### src/rtl/lma0_pkg.sv
// Shared types and opcode constants for the LMA0 control path.
// Latency: n/a (declarations only).
// Backpressure: n/a.
package lma0_pkg;

  // Sequencer states; encodings are visible on the debug state port.
  typedef enum logic [2:0] {
    S_IDLE   = 3'd0,
    S_FETCH  = 3'd1,
    S_DECODE = 3'd2,
    S_EXEC   = 3'd3,
    S_MEM    = 3'd4,
    S_WB     = 3'd5
  } state_e;

  // Opcode fields, matched against instr[15:12] (4-bit) or instr[15:13] (3-bit).
  localparam logic [3:0] OP_RTYPE = 4'b0000;
  localparam logic [3:0] OP_ITYPE = 4'b0001;
  localparam logic [2:0] OP_ILL   = 3'b001;
  localparam logic [2:0] OP_LOAD  = 3'b010;
  localparam logic [2:0] OP_STORE = 3'b011;
  localparam logic [2:0] OP_JEQ   = 3'b100;
  localparam logic [2:0] OP_JLT   = 3'b101;
  localparam logic [2:0] OP_JAL   = 3'b110;
  localparam logic [2:0] OP_JR    = 3'b111;
  // LCG lives inside the R-type opcode space, matched on instr[15:9].
  localparam logic [6:0] OP_LCG   = 7'b0000100;

  // Return-address register written by JAL.
  localparam logic [2:0] RA_IDX   = 3'd7;

  // Instruction class, exactly one bit set for any instr value.
  typedef struct packed {
    logic rtype;
    logic lcg;
    logic itype;
    logic ill;
    logic load;
    logic store;
    logic jeq;
    logic jlt;
    logic jal;
    logic jr;
  } iclass_t;

endpackage

### src/rtl/lma0_idecode.sv
// Combinational instruction-class decoder (one-hot), shared with datapath muxes.
// Latency: 0 cycles, purely combinational.
// Backpressure: none.
// Ports: instr (IR contents) -> cls (one-hot iclass_t).
module lma0_idecode
  import lma0_pkg::*;
(
  input  logic [15:0] instr,
  output iclass_t     cls
);

  logic [3:0] op4;
  logic [2:0] op3;
  logic       is_lcg;
  logic       unused_operands;

  assign op4    = instr[15:12];
  assign op3    = instr[15:13];
  assign is_lcg = (instr[15:9] == OP_LCG);
  // Operand fields are consumed by the datapath, not by class decode.
  assign unused_operands = ^instr[8:0];

  always_comb begin
    cls       = '0;
    cls.lcg   = is_lcg;
    cls.rtype = (op4 == OP_RTYPE) && !is_lcg;
    cls.itype = (op4 == OP_ITYPE);
    cls.ill   = (op3 == OP_ILL);
    cls.load  = (op3 == OP_LOAD);
    cls.store = (op3 == OP_STORE);
    cls.jeq   = (op3 == OP_JEQ);
    cls.jlt   = (op3 == OP_JLT);
    cls.jal   = (op3 == OP_JAL);
    cls.jr    = (op3 == OP_JR);
  end

endmodule

### src/rtl/lma0_ctrl.sv
// Multi-cycle fetch/decode/exec/mem/wb sequencer for the LMA0 16-bit core.
// Latency: R/I 4, LCG 3+LCG_CYCLES, load 5, store 4, jumps 3 cycles (zero-wait memory).
// Backpressure: FETCH and MEM hold mem_req with stable outputs until mem_ack.
// Ports: run/instr/mem_ack/flag_z/flag_n in; memory, PC, IR, regfile and ALU
// strobes plus insn_done/illegal pulses and debug state out.
module lma0_ctrl
  import lma0_pkg::*;
#(
  parameter int LCG_CYCLES = 4,
  parameter int STATE_W    = 3
) (
  input  logic               clk,
  input  logic               rst_n,
  input  logic               run,
  input  logic [15:0]        instr,
  input  logic               mem_ack,
  input  logic               flag_z,
  input  logic               flag_n,
  output logic               mem_req,
  output logic               mem_we,
  output logic               addr_sel,
  output logic               ir_en,
  output logic               pc_inc,
  output logic               pc_load,
  output logic               pc_src,
  output logic               reg_we,
  output logic               alu_go,
  output logic               insn_done,
  output logic               illegal,
  output logic [STATE_W-1:0] state
);

  localparam int CNT_W = (LCG_CYCLES > 1) ? $clog2(LCG_CYCLES) : 1;
  localparam logic [CNT_W-1:0] LCG_LAST = CNT_W'(LCG_CYCLES - 1);

  state_e           state_q, state_d;
  logic [CNT_W-1:0] cnt_q, cnt_d;
  iclass_t          cls;
  state_e           retire_st;
  logic             exec_first;

  lma0_idecode u_idecode (
    .instr (instr),
    .cls   (cls)
  );

  // run is only consulted at the retire boundary, so dropping it never aborts.
  assign retire_st = run ? S_FETCH : S_IDLE;
  // Non-LCG classes spend one EXEC cycle; LCG's first cycle is when the
  // counter still holds its load value.
  assign exec_first = !cls.lcg || (cnt_q == LCG_LAST);
  assign state = STATE_W'(state_q);

  always_ff @(posedge clk or negedge rst_n) begin
    if (!rst_n) begin
      state_q <= S_IDLE;
      cnt_q   <= '0;
    end else begin
      state_q <= state_d;
      cnt_q   <= cnt_d;
    end
  end

  always_comb begin
    state_d   = state_q;
    cnt_d     = cnt_q;
    mem_req   = 1'b0;
    mem_we    = 1'b0;
    addr_sel  = 1'b0;
    ir_en     = 1'b0;
    pc_inc    = 1'b0;
    pc_load   = 1'b0;
    pc_src    = 1'b0;
    reg_we    = 1'b0;
    alu_go    = 1'b0;
    insn_done = 1'b0;
    illegal   = 1'b0;

    unique case (state_q)
      S_IDLE: begin
        if (run) state_d = S_FETCH;
      end

      S_FETCH: begin
        mem_req = 1'b1;
        if (mem_ack) begin
          ir_en   = 1'b1;
          pc_inc  = 1'b1;
          state_d = S_DECODE;
        end
      end

      S_DECODE: begin
        // IR is valid here, so the LCG counter is primed before EXEC entry.
        cnt_d   = cls.lcg ? LCG_LAST : '0;
        state_d = S_EXEC;
      end

      S_EXEC: begin
        if (cls.ill) begin
          illegal   = 1'b1;
          insn_done = 1'b1;
          state_d   = retire_st;
        end else begin
          alu_go = exec_first;
          if (cls.rtype || cls.itype) begin
            state_d = S_WB;
          end else if (cls.lcg) begin
            if (cnt_q == '0) state_d = S_WB;
            else             cnt_d   = cnt_q - CNT_W'(1);
          end else if (cls.load || cls.store) begin
            state_d = S_MEM;
          end else if (cls.jeq || cls.jlt) begin
            pc_load   = cls.jeq ? flag_z : flag_n;
            insn_done = 1'b1;
            state_d   = retire_st;
          end else if (cls.jal) begin
            // Datapath routes incremented PC to din and RA_IDX to r0addr.
            reg_we    = 1'b1;
            pc_load   = 1'b1;
            insn_done = 1'b1;
            state_d   = retire_st;
          end else begin
            pc_load   = 1'b1;
            pc_src    = 1'b1;
            insn_done = 1'b1;
            state_d   = retire_st;
          end
        end
      end

      S_MEM: begin
        mem_req  = 1'b1;
        addr_sel = 1'b1;
        mem_we   = cls.store;
        if (mem_ack) begin
          if (cls.load) begin
            state_d = S_WB;
          end else begin
            insn_done = 1'b1;
            state_d   = retire_st;
          end
        end
      end

      S_WB: begin
        reg_we    = 1'b1;
        insn_done = 1'b1;
        state_d   = retire_st;
      end

      default: state_d = S_IDLE;
    endcase
  end

endmodule

### config.mk
export PLATFORM = ihp-sg13g2
export DESIGN_NAME = lma0_ctrl
export DESIGN_NICKNAME = d
export VERILOG_FILES = /design/src/rtl/lma0_pkg.sv /design/src/rtl/lma0_idecode.sv /design/src/rtl/lma0_ctrl.sv
export SDC_FILE = /design/constraint.sdc
export NUM_CORES = 1
export LEC_CHECK = 0
export BUFFER_PORTS_ARGS = -buffer_cell sg13g2_buf_1
export CORE_AREA = 25 25 88 91
export DETAILED_ROUTE_END_ITERATION = 10
export DIE_AREA = 0 0 113 116
export PLACE_DENSITY = 0.5
export SLEW_MARGIN = 10
export SYNTH_ARGS = -nofsm -noshare
export SYNTH_HDL_FRONTEND = slang
export SYNTH_SLANG_ARGS = --single-unit
### constraint.sdc
create_clock -name clk -period 2.16 [get_ports clk]
set_input_delay 0.216 -clock clk [delete_from_list [all_inputs] [get_ports clk]]
set_output_delay 0.216 -clock clk [all_outputs]
set_load 0.02 [all_outputs]
### ihp-sg13g2_excerpts/config.mk
# Excerpt of ihp-sg13g2/config.mk
# A value set with ?= is a default, which the design's own settings replace.
export DONT_USE_CELLS += \
sg13g2_lgcp_1 \
sg13g2_sighold \
sg13g2_slgcp_1 \
sg13g2_dfrbp_2
export MIN_ROUTING_LAYER    ?= Metal2
export MAX_ROUTING_LAYER    ?= Metal5
### ihp-sg13g2_excerpts/tech.lef
# Excerpt of ihp-sg13g2/lef/sg13g2_tech.lef
LAYER Metal2
  TYPE ROUTING ;
  DIRECTION VERTICAL ;
  PITCH 0.48 ;
  WIDTH 0.20 ;
END Metal2
LAYER Metal3
  TYPE ROUTING ;
  DIRECTION HORIZONTAL ;
  PITCH 0.42 ;
  WIDTH 0.20 ;
END Metal3
LAYER Metal4
  TYPE ROUTING ;
  DIRECTION VERTICAL ;
  PITCH 0.48 ;
  WIDTH 0.20 ;
END Metal4
LAYER Metal5
  TYPE ROUTING ;
  DIRECTION HORIZONTAL ;
  PITCH 0.42 ;
  WIDTH 0.20 ;
END Metal5
# Excerpt of ihp-sg13g2/lef/sg13g2_stdcell.lef
SITE CoreSite
  CLASS CORE ;
  SIZE 0.48 BY 3.78 ;
END CoreSite
### ihp-sg13g2_excerpts/setRC.tcl
# Excerpt of ihp-sg13g2/setRC.tcl
# Resistance in kohm and capacitance in pF, per um of wire. Final timing uses extracted values instead.
set_layer_rc -layer Metal2 -resistance 2.53519E-03 -capacitance 1.69121E-04
set_layer_rc -layer Metal3 -resistance 1.54329E-03 -capacitance 1.82832E-04
set_layer_rc -layer Metal4 -resistance 6.31424E-04 -capacitance 1.66454E-04
set_layer_rc -layer Metal5 -resistance 6.84051E-04 -capacitance 8.57431E-05
set_wire_rc -signal -resistance 2.07259E-03 -capacitance 1.73072E-04
set_wire_rc -clock -resistance 2.48603E-03 -capacitance 1.44812E-04
### ihp-sg13g2_excerpts/cells.lib
/* Excerpt of the cell library that the flow read, with its values unchanged. Cells: for some kinds
   of gate, the type with the most total area after synthesis of the first run. It also covers part
   of the worst setup path after synthesis of the first run. Some of that path's arcs have their
   delay table, with only the index points near the path's slews and loads. Everything else is left
   out. */
/* ihp-sg13g2/lib/sg13g2_stdcell_typ_1p20V_25C.lib */
library (sg13g2_stdcell_typ_1p20V_25C) {
  delay_model : table_lookup;
  capacitive_load_unit (1,pf);
  leakage_power_unit : "1pW";
  time_unit : "1ns";
  voltage_unit : "1V";
  input_threshold_pct_fall : 50;
  input_threshold_pct_rise : 50;
  nom_temperature : 25;
  nom_voltage : 1.2;
  output_threshold_pct_fall : 50;
  output_threshold_pct_rise : 50;
  slew_lower_threshold_pct_fall : 20;
  slew_lower_threshold_pct_rise : 20;
  slew_upper_threshold_pct_fall : 80;
  slew_upper_threshold_pct_rise : 80;
  operating_conditions (sg13g2_stdcell_typ_1p20V_25C) {
    process : 1;
    temperature : 25;
    voltage : 1.2;
  }
  lu_table_template (TIMING_DELAY_7x7ds1) {
    variable_1 : input_net_transition;
    variable_2 : total_output_net_capacitance;
  }
  cell (sg13g2_buf_1) {
    area : 7.2576;
    pin (X) {
      direction : "output";
      function : "A";
      timing () {
        related_pin : "A";
        timing_sense : positive_unate;
        timing_type : combinational;
        cell_rise (TIMING_DELAY_7x7ds1) {
          index_1 ("0.3294, 0.6408");
          index_2 ("0.001, 0.0234, 0.039");
          values ( \
            "0.132908, 0.202704, 0.246186", \
            "0.172056, 0.249008, 0.292117" \
          );
        }
      }
    }
    pin (A) {
      direction : "input";
      capacitance : 0.00226339;
    }
  }
  cell (sg13g2_buf_16) {
    area : 45.36;
    cell_leakage_power : 1385.39;
    pin (X) {
      direction : "output";
      function : "A";
    }
    pin (A) {
      direction : "input";
      capacitance : 0.0170499;
    }
  }
  cell (sg13g2_dfrbpq_1) {
    area : 48.9888;
    cell_leakage_power : 510.516;
    pin (Q) {
      direction : "output";
      function : "IQ";
      timing () {
        related_pin : "CLK";
        timing_sense : non_unate;
        timing_type : rising_edge;
        cell_rise (TIMING_DELAY_7x7ds1) {
          index_1 ("0.0186, 0.0966");
          index_2 ("0.0234, 0.039");
          values ( \
            "0.221556, 0.264872", \
            "0.259702, 0.303134" \
          );
        }
      }
    }
    pin (CLK) {
      direction : "input";
      capacitance : 0.00276968;
    }
    pin (D) {
      direction : "input";
      capacitance : 0.00141962;
    }
    pin (RESET_B) {
      direction : "input";
      capacitance : 0.00508666;
    }
    ff (IQ,IQN) {
      clear : "RESET_B'";
      clocked_on : "CLK";
      next_state : "D";
    }
  }
  cell (sg13g2_inv_1) {
    area : 5.4432;
    pin (Y) {
      direction : "output";
      function : "!(A)";
      timing () {
        related_pin : "A";
        timing_sense : negative_unate;
        timing_type : combinational;
        cell_fall (TIMING_DELAY_7x7ds1) {
          index_1 ("0.0186, 0.0966, 0.174, 0.3294");
          index_2 ("0.001, 0.0234, 0.039");
          values ( \
            "0.0198838, 0.0721482, 0.106608", \
            "0.0396842, 0.11785, 0.155482", \
            "0.0504068, 0.151895, 0.196172", \
            "0.0639681, 0.20284, 0.259958" \
          );
        }
      }
    }
    pin (A) {
      direction : "input";
      capacitance : 0.00286745;
    }
  }
  cell (sg13g2_mux2_1) {
    area : 18.144;
    cell_leakage_power : 246.339;
    pin (X) {
      direction : "output";
      function : "(!S*A0)+(S*A1)";
    }
    pin (A0) {
      direction : "input";
      capacitance : 0.00278055;
    }
    pin (A1) {
      direction : "input";
      capacitance : 0.00288461;
    }
    pin (S) {
      direction : "input";
      capacitance : 0.00505031;
    }
  }
  cell (sg13g2_nor2_1) {
    area : 7.2576;
    cell_leakage_power : 82.9235;
    pin (Y) {
      direction : "output";
      function : "!(A+B)";
    }
    pin (A) {
      direction : "input";
      capacitance : 0.00304068;
    }
    pin (B) {
      direction : "input";
      capacitance : 0.00291906;
    }
  }
  cell (sg13g2_nor4_1) {
    area : 10.8864;
    pin (Y) {
      direction : "output";
      function : "!(A+B+C+D)";
      timing () {
        related_pin : "A";
        timing_sense : negative_unate;
        timing_type : combinational;
        cell_rise (TIMING_DELAY_7x7ds1) {
          index_1 ("0.0186, 0.0966");
          index_2 ("0.0234, 0.039");
          values ( \
            "0.382602, 0.56597", \
            "0.408673, 0.592505" \
          );
        }
      }
    }
    pin (A) {
      direction : "input";
      capacitance : 0.00298675;
    }
    pin (B) {
      direction : "input";
      capacitance : 0.003003;
    }
    pin (C) {
      direction : "input";
      capacitance : 0.00297233;
    }
    pin (D) {
      direction : "input";
      capacitance : 0.00283259;
    }
  }
  cell (sg13g2_o21ai_1) {
    area : 9.072;
    cell_leakage_power : 126.64;
    pin (Y) {
      direction : "output";
      function : "!((A1+A2)*B1)";
    }
    pin (A1) {
      direction : "input";
      capacitance : 0.00337155;
    }
    pin (A2) {
      direction : "input";
      capacitance : 0.0033406;
    }
    pin (B1) {
      direction : "input";
      capacitance : 0.00320963;
    }
  }
}
The excerpt's cells in the synthesized netlist of the first run
{"lib_cell": "dfrbpq_1", "count": 5, "area_um2": 244.9}
{"lib_cell": "nor2_1", "count": 9, "area_um2": 65.3}
{"lib_cell": "o21ai_1", "count": 7, "area_um2": 63.5}
{"lib_cell": "mux2_1", "count": 3, "area_um2": 54.4}
{"lib_cell": "buf_16", "count": 1, "area_um2": 45.4}
{"lib_cell": "inv_1", "count": 8, "area_um2": 43.5}
{"lib_cell": "nor4_1", "count": 2, "area_um2": 21.8}
{"lib_cell": "buf_1", "count": 2, "area_um2": 14.5}
{"lib_cell": "types not in the excerpt (19)", "count": 41, "area_um2": 457.2}
{"lib_cell": "total", "count": 78, "area_um2": 1010.5}

Cell delays on the worst setup path before layout of the first run
No wires, ideal clock.
{"block": "synth_path_start", "path_type": "register to output", "launch_clk_at_ns": 0.0000}
{"lib_cell": "dfrbpq_1", "arc": "CLK -> Q", "edges": "rise -> rise", "input_slew_ns": 0.0000, "fanout": 5, "load_cap_pF": 0.0313, "cell_delay_ns": 0.2344}
{"lib_cell": "inv_1", "arc": "A -> Y", "edges": "rise -> fall", "input_slew_ns": 0.1347, "fanout": 7, "load_cap_pF": 0.0207, "cell_delay_ns": 0.1238}
{"lib_cell": "nor4_1", "arc": "A -> Y", "edges": "fall -> rise", "input_slew_ns": 0.0905, "fanout": 3, "load_cap_pF": 0.0250, "cell_delay_ns": 0.4253}
{"lib_cell": "buf_1", "arc": "A -> X", "edges": "rise -> rise", "input_slew_ns": 0.4674, "fanout": 1, "load_cap_pF": 0.0200, "cell_delay_ns": 0.2122}
{"block": "synth_capture", "arrival_time_ns": 0.9956, "t_required_ns": 1.9440, "slack_ns": 0.9484}

==> results of run 1 <==
[power breakdown]
| part | total, mW | internal (mW) | switching, mW |
|---|---|---|---|
| sequential | 0.205 | 0.173 | 0.0320 |
| clock | 0.0515 | 0.0286 | 0.0227 |
| combinational | 0.304 | 0.121 | 0.182 |
[stage by stage]
step | total power [mW] | setup WS, ns | util [%]
final | 0.560 | 0.690 | 29.1
after CTS | 0.570 | 0.669 | 29.1
after detailed placement | 0.516 | 0.829 | 28.3
after global placement | 0.510 | 0.892 | 28.3
after global routing | 0.610 | 0.527 | 29.1
after floorplan | 0.458 | 0.948 | -
[per-layer routing]
metal | global-route usage [%] | part of all wire (%) | vias to the layer above
Metal3 | 4.70 | 47 | 9
Metal5 | 0 | 0 | -
Metal4 | 0 | 1.8 | 0
Metal2 | 6.82 | 51 | 261
Metal1 | - | - | 335
[worst register-to-register path: cells and delay by family (launching register included)]
| kind | cells | stage delay [ns] |
|---|---|---|
| AOI/OAI and AO/OA | 1 | 0.22 |
| buffers and inverters | 2 | 0.32 |
| DFF | 1 | 0.24 |
| muxes | 1 | 0.21 |
| and+or+nand+nor | 1 | 0.07 |
[sequential cells by signal (all words and copies together), names as in the netlist]
signal / cells
state: 3
cnt_q: 2
[worst paths after layout]
kind                                from        to  slack, ns  cells past startpoint
worst min register to register  cnt_q[0]  cnt_q[0]       0.36                      1
worst min-delay path               rst_n  cnt_q[0]       0.33                      1
max in group asynchronous          rst_n  state[0]       1.81                      1
worst max register to register  state[0]  state[0]       0.99                      5
worst max-delay path            state[0]    pc_inc       0.69                      4
min in group clk                cnt_q[0]  cnt_q[0]       0.36                      1
[kinds of logic after synthesis]
group	after synthesis	synth area share, %
buffers and inverters	13	13.5
and+or+nand+nor	40	37.9
xor gates and xnor gates	1	1.44
DFF	5	24.2
muxes	4	7.36
AOI/OAI and AO/OA	15	15.6
[cell usage after synthesis (all sizes together) (2+ instances only)]
cell type,count,area [sq um]
nor4,2,21.8
inv,8,43.5
and4,2,29.0
dfrbpq,5,245
nor2,9,65.3
a221oi,2,29.0
buf,5,92.5
o21ai,7,63.5
nand4,3,32.7
mux2,4,74.4
a21o,2,25.4
nand2,4,29.0
nor2b,2,25.4
a22oi,2,21.7
nor3,6,61.7
and2,2,18.1
nand2b,5,45.4
a21oi,2,18.1
nand3,3,27.2
[layout by cell type, fill, tap and decap left out, drive strengths merged]
master / n
nor3: 6
nor2: 9
nand2: 4
a21o: 2
buf: 33
nand3: 3
and4: 2
a22oi: 2
xnor2: 1
and2: 2
o21ai: 7
a221oi: 2
nor4: 2
a21oi: 2
nand3b: 1
mux2: 4
nand4: 3
nand2b: 5
inv: 9
nor2b: 2
or4: 1
dfrbpq: 5
[area by class of cell]
cell class / instances / area, sq um / share of cell area [%]
Clock inverter: 1 / 5.44 / 0.466
Clock buffer: 3 / 27.2 / 2.33
Inverter: 8 / 43.5 / 3.73
Multi-Input combinational cell: 60 / 630 / 53.9
Sequential cell: 5 / 245 / 21.0
Timing Repair Buffer: 30 / 218 / 18.6
==> flow_summary_export.csv, run 1 <==
group,metric,value,unit
run_status,status,"completed",
die,rows,17,
global_routing,grt_pass1_wl,4.06,mm
critical_path,path_cells,"buf_1 -> inv_1 -> nor4_1 -> buf_1",
timing,drv_fanout,0,
critical_path,path_class,"flop to output port",
clock_network,clock_latency,0.14,ns
finish,nets,130,
detailed_routing,ant_nets,0,
finish,instances_no_fill,107,
clock_network,hold_buffers,0,
critical_path,cpPeakStageDelay,0.32,ns
placement,portBuffers,26,
synth,synth_ff_type,"dfrbpq_1",
detailed_routing,drc_errors,0,
detailed_routing,viasPerCell,5.65,
critical_path,cp_max_fo,8,
clock_network,clock_sinks,5,
clock_network,cts_tree,"done",
clock_network,post-cts-setup-buffers,0,
clock_network,postCtsResizedCells,0,
finish,area_delta_synth_final,15.6,%
critical_path,crit_path_start_kind,"flop",
critical_path,crit_buf_inv,3,
die,start_util,25.2,%
clock_network,cts_buffers,3,
finish,drive_gt1_share,6.54,%
detailed_routing,metal4WireLength,47,um
timing,period_share,68.0,%
flow_run,cap_viol_max_count,0,
clock_network,clockRootBuffer,"buf_2",
detailed_routing,route.metal3.wl,1.26,mm
global_routing,antenna_found_initial,0,
synth,ys_ff_latch,5,
die,num_io_pins,36,
timing,fin_crit,1.47,ns
finish,design_area,1170,sq um
clock_network,max-clock-path-buffers,2,
placement,dp_cells,103,
timing,rsz0062_at_grt,"no",
synth,synthDistinctLibCells,27,
timing,setup_viol_count_final,0,
detailed_routing,drtPass1Iterations,4,
synth,synth_fp_nets,100,
clock_network,htreeDepth,1,
placement,dpl_cell_area,1140,sq um
synth,synthCells,78,
synth,syn_area,1010,sq um
power_and_ir_drop,cellLeakagePower,177,nW
critical_path,crit_path_end_kind,"output port",
timing,hold_viol,0,
timing,worst_slew_pin_slew,0.308,ns
finish,nFillCells,301,
global_routing,grt_pass1_vias,642,
timing,fmax,680,MHz
power_and_ir_drop,powerDensity,479,nW/um^2
global_routing,gr-usage-all-layers,2.83,%
timing,maxSlewViolCount,0,
synth,avgSynthCellArea,13.0,sq um
critical_path,path_delay_family,"buffers and inverters",
die,dieArea,13100,sq um
die,design.core.area,4010,sq um
min_path,hp-class,"input port to asynchronous set/reset pin",
detailed_routing,wl,2.66,mm
clock_network,clkTransAtPathRegs,0.04,ns
power_and_ir_drop,max-vdd-ir-drop,0.00197,V
global_routing,overflow,0,
timing,fin_setup_tns,0,ns
global_routing,grt_max_degree,9,
finish,diodes,0,
synth,ys_seq_area_share,24.2,%
die,die_height,116,um
detailed_routing,drt-initial-drc-count,39,
critical_path,crit_required,1.94,ns
placement,hpwl,2.25,mm
timing,relSlewSlack,87.7,%
critical_path,cp.arrival,1.25,ns
critical_path,worst_path_most_repeated_cell,"buf_1",
detailed_routing,wl_per_cell,24.8,um
die,tapCellCount,0,
die,die_w,113,um
detailed_routing,via_count,605,
timing,whs,0.329,ns
detailed_routing,wl_metal2,1.35,mm
synth,yosysWarnings,1,
timing,clock_skew,0.00149,ns
placement,place.gp.congestion,0.502,
critical_path,slowest_stage,"nor4_1",
(Power assumes the default switching activity.)
==> inputs of run 2 (changes only) <==
--- a/config.mk
+++ b/config.mk
@@ -9,7 +9,7 @@
 export CORE_AREA = 25 25 88 91
 export DETAILED_ROUTE_END_ITERATION = 10
 export DIE_AREA = 0 0 113 116
-export PLACE_DENSITY = 0.5
+export PLACE_DENSITY = 0.51
 export SLEW_MARGIN = 10
 export SYNTH_ARGS = -nofsm -noshare
 export SYNTH_HDL_FRONTEND = slang
==> constraint.sdc (replaced) <==
create_clock -name clk -period 1.2 [get_ports clk]
set_input_delay 0.12 -clock clk [delete_from_list [all_inputs] [get_ports clk]]
set_output_delay 0.12 -clock clk [all_outputs]
set_load 0.02 [all_outputs]
==> flow_summary_export.csv, run 2 (same netlist as run 1, synthesis figures left out) <==
group,metric,value,unit
detailed_routing,drc_errors,0,
detailed_routing,wl,2.69,mm
critical_path,worstSetupPathDepth,4,
critical_path,path_class,"flop to output port",
global_routing,grt_pass1_vias,596,
placement,place.gp.congestion,0.523,
timing,maxSlewViolCount,0,
global_routing,antenna_found_initial,0,
clock_network,htreeDepth,1,
detailed_routing,via_count,616,
finish,instances_no_fill,113,
finish,largest_reg_flops,3,
power_and_ir_drop,max-vdd-ir-drop,0.00174,V
critical_path,setup.worst_path.end,"mem_we",
placement,dpl_cell_area,1140,sq um
clock_network,cts_tree,"done",
timing,hold_viol,0,
critical_path,cp_max_fo,8,
clock_network,clockRootBuffer,"buf_2",
detailed_routing,wl_per_cell,23.8,um
finish,area_delta_synth_final,21.2,%
timing,clock_skew,0.00266,ns
die,die_height,116,um
die,die_w,113,um
critical_path,worstReg2RegStart,"state[2]",
critical_path,path_cells,"nor2b_2 -> and2_1 -> and4_1 -> buf_1",
critical_path,cp.arrival,0.98,ns
run_status,status,"completed",
finish,design_area,1220,sq um
critical_path,critPathLaunch,"state[2]",
clock_network,clock_latency,0.14,ns
finish,nets,136,
global_routing,gr-usage-all-layers,2.94,%
placement,hpwl,2.28,mm
finish,layout_common_cells,"buf_1 (35), inv_1 (9), nor2_1 (9)",
die,start_util,25.2,%
timing,fin_setup_tns,0,ns
clock_network,clock_sinks,5,
timing,rsz0062_at_grt,"no",
die,num_io_pins,36,
critical_path,crit_required,1.08,ns
clock_network,clkTransAtPathRegs,0.04,ns
detailed_routing,drt-initial-drc-count,52,
global_routing,grt_pass1_wl,4.24,mm
detailed_routing,ant_nets,0,
finish,final_util,30.5,%
die,design.core.area,4010,sq um
critical_path,crit_path_end_kind,"output port",
global_routing,overflow,0,
finish,drive_gt1_share,7.96,%
clock_network,cts_buffers,3,
clock_network,max-clock-path-buffers,2,
power_and_ir_drop,cellLeakagePower,173,nW
timing,setup_viol_count_final,0,
min_path,hp-class,"input port to asynchronous set/reset pin",
finish,diodes,0,
placement,portBuffers,26,
timing,fmax,907,MHz
clock_network,hold_buffers,0,
critical_path,path_delay_family,"simple AND/OR/NAND/NOR gates",
flow_run,cap_viol_max_count,0,
timing,drv_fanout,0,
die,tapCellCount,0,
timing,period_share,91.9,%
timing,relSlewSlack,91.7,%
timing,worst_slew_pin_slew,0.209,ns
critical_path,crit_path_start_kind,"flop",
critical_path,r2r-end,"state[2]",
detailed_routing,viasPerCell,5.45,
critical_path,reg2reg_slack,0.12,ns
timing,fin_crit,1.10,ns
placement,dp_cells,104,
critical_path,crit_buf_inv,1,
critical_path,cpPeakStageDelay,0.27,ns
global_routing,grt_max_degree,9,
detailed_routing,drtPass1Iterations,4,
finish,final_common_cell,"buf_1",
critical_path,slowest_stage,"dfrbpq_1",
power_and_ir_drop,powerDensity,853,nW/um^2
die,rows,17,
die,dieArea,13100,sq um
critical_path,rr_worst_depth,5,
run 2: area by class of cell:
type                    count  area, sq um
repair buffers             36          263
inverters                   8         43.5
clock inverters             1         5.44
flip-flops and latches      5          245
clock buffers               3         27.2
fillers                   299         2790
multi-input cells          60          640
run 2: worst min-delay path by stage:
stage / start / to / slack (ns)
floorplan: rst_n / cnt_q[0] / 0.22
CTS: rst_n / cnt_q[1] / 0.25
global placement: cnt_q[0] / cnt_q[0] / 0.35
global route: rst_n / cnt_q[1] / 0.25
finish: rst_n / cnt_q[1] / 0.25
detailed placement: cnt_q[0] / cnt_q[0] / 0.35
run 2: timing repair:
item | in CTS | in global routing
gates resized for setup | 0 | 1
setup buffers | 0 | 5
endpoints found under the setup margin | 0 | 4
hold endpoints to repair | 0 | 0
run 2: metrics by stage:
step | hold slack [ns] | worst slack (ns) | total power, mW
2_1_floorplan | 0.217 | 0.0844 | 0.824
3_3_place_gp | 0.348 | 0.179 | 0.928
3_5_place_dp | 0.350 | 0.170 | 0.932
4_1_cts | 0.251 | 0.0317 | 1.03
5_1_grt | 0.252 | 0.0122 | 1.14
6_report | 0.246 | 0.0972 | 1.04
run 2: power breakdown:
| part | internal, mW | switching (mW) |
|---|---|---|
| combinational | 0.243 | 0.340 |
| sequential | 0.311 | 0.0577 |
| clock | 0.0514 | 0.0408 |
| total | 0.606 | 0.439 |
run 2: layer usage:
layer   wire, um  global-route usage [%]  up-vias  share of wire [%]
Metal4        44                       0        0                1.6
Metal1         -                       -      349                  -
Metal3       992                    3.89       13                 37
Metal2      1660                    8.33      254                 62
Metal5         0                       0        -                  0
run 2: worst reg2reg max path, stage delays in order, from the launching register on:
cell	delay [ns]
dfrbpq_1	0.27
nand3b_1	0.16
buf_1	0.09
nor2_1	0.04
a221oi_1	0.20
mux2_1	0.21
==> inputs of run 3 (changes only) <==
--- a/config.mk
+++ b/config.mk
@@ -6,9 +6,9 @@
 export NUM_CORES = 1
 export LEC_CHECK = 0
 export BUFFER_PORTS_ARGS = -buffer_cell sg13g2_buf_1
-export CORE_AREA = 25 25 88 91
+export CORE_AREA = 20 20 83 86
 export DETAILED_ROUTE_END_ITERATION = 10
-export DIE_AREA = 0 0 113 116
+export DIE_AREA = 0 0 103 106
 export PLACE_DENSITY = 0.51
 export SLEW_MARGIN = 10
 export SYNTH_ARGS = -nofsm -noshare
==> flow_summary_export.csv, run 3 (same netlist as run 1, synthesis figures left out) <==
group,metric,value,unit
finish,regArea,247,sq um
global_routing,grt_pass1_vias,685,
finish,nets,135,
critical_path,crit_path_end_kind,"output port",
critical_path,cpPeakStageDelay,0.23,ns
finish,diodes,0,
die,design.core.area,3770,sq um
timing,drv_fanout,0,
clock_network,max-clock-path-buffers,2,
clock_network,clkTransAtPathRegs,0.04,ns
timing,worst_slack,0.116,ns
placement,dp_cells,106,
clock_network,htreeDepth,1,
finish,layout_common_cells,"buf_1 (35), inv_1 (9), nor2_1 (9)",
critical_path,crit_path_start_kind,"flop",
finish,final_common_cell,"buf_1",
clock_network,cts_buffers,3,
clock_network,clockRootBuffer,"buf_2",
placement,post-place-ws,0.165,ns
timing,worst_slew_pin_slew,0.205,ns
finish,drive_gt1_share,8.04,%
global_routing,overflow,0,
die,rows,16,
detailed_routing,wl,2.51,mm
run_status,status,"completed",
clock_network,clock_latency,0.14,ns
power_and_ir_drop,power.total,1.03,mW
placement,hpwl,2.08,mm
detailed_routing,via_count,630,
timing,maxSlewViolCount,0,
detailed_routing,drtPass1Iterations,4,
power_and_ir_drop,max-vdd-ir-drop,0.00373,V
min_path,hp-class,"input port to asynchronous set/reset pin",
clock_network,cts_tree,"done",
global_routing,gr-usage-all-layers,3.42,%
die,num_io_pins,36,
detailed_routing,wl_per_cell,22.4,um
finish,area_delta_synth_final,20.5,%
timing,fin_crit,1.08,ns
detailed_routing,wl_metal2,1.22,mm
clock_network,clock_sinks,5,
critical_path,path_cells,"nor2b_2 -> and2_1 -> and4_1 -> buf_1",
die,dieArea,10900,sq um
die,start_util,26.8,%
detailed_routing,route.metal3.wl,1.25,mm
timing,clock_skew,0.00150,ns
timing,hold_viol,0,
timing,rsz0062_at_grt,"no",
detailed_routing,drt-initial-drc-count,79,
die,tapCellCount,0,
die,die_w,103,um
timing,period_share,90.4,%
timing,setup_viol_count_final,0,
die,die_height,106,um
flow_run,cap_viol_max_count,0,
placement,portBuffers,26,
detailed_routing,metal4WireLength,37,um
critical_path,cp.arrival,0.96,ns
critical_path,cp_max_fo,8,
finish,nFillCells,273,
power_and_ir_drop,powerDensity,844,nW/um^2
power_and_ir_drop,cellLeakagePower,160,nW
timing,relSlewSlack,91.8,%
critical_path,crit_required,1.08,ns
placement,place.gp.congestion,0.558,
finish,instances_no_fill,112,
global_routing,antenna_found_initial,0,
detailed_routing,viasPerCell,5.63,
global_routing,grt_pass1_wl,4.14,mm
global_routing,grt_max_degree,9,
critical_path,reg2reg_slack,0.21,ns
detailed_routing,drc_errors,0,
finish,multi_input_comb_area,640,sq um
critical_path,slowest_stage,"dfrbpq_2",
timing,fmax,922,MHz
finish,largest_reg_flops,3,
detailed_routing,ant_nets,0,
timing,fin_setup_tns,0,ns
critical_path,path_class,"flop to output port",
-- run 3: cell types whose count changed in the layout (fill, tap and decap cells not counted), sizes merged --
cell / delta
buf: -1
-- run 3: through the flow --
stage,hold slack [ns],utilization (%),instance area (sq um)
2_1_floorplan,0.217,-,1010
3_3_place_gp,0.350,30.7,1160
3_5_place_dp,0.341,30.7,1160
4_1_cts,0.235,31.5,1190
5_1_grt,0.239,32.3,1220
6_report,0.233,32.3,1220
-- run 3: where the power goes --
part / switching [mW] / internal (mW)
Sequential: 0.0602 / 0.313
Combinational: 0.327 / 0.234
Clock: 0.0426 / 0.0515
-- run 3: area by class of cell --
cell class / instances / share of cell area, %
Sequential cell: 5 / 20.3
Multi-Input combinational cell: 60 / 52.6
Clock buffer: 3 / 2.24
Clock inverter: 1 / 0.447
Inverter: 8 / 3.58
Timing Repair Buffer: 35 / 20.9
-- run 3: timing repair --
item                                    4_1_cts  5_1_grt
endpoints found under the setup margin        0        3
resized for setup                             0        2
setup buffers                                 0        2
hold buffers                                  0        0
-- run 3: path summary, 6_finish.rpt --
check,from,cells after the start,to
worst max-delay path,state[2],4,mem_we
worst min-delay path,rst_n,1,state[2]
worst max register to register,state[0],4,state[0]
worst min register to register,cnt_q[0],1,cnt_q[0]
max in group asynchronous,rst_n,1,state[1]
min in group clk,mem_ack,4,state[1]
-- run 3: per-layer routing --
metal / up-vias / global-route usage (%) / share of wire [%]
Metal5: - / 0 / 0
Metal4: 0 / 0 / 1.5
Metal3: 6 / 5.56 / 50
Metal2: 279 / 8.55 / 49
Metal1: 345 / - / -
-- run 3: worst max-delay path: cells and delay by family, from the launching register on --
kind          cells  cell delay, ns
simple gates      3            0.47
flops             1            0.23
buf+inv           1            0.12
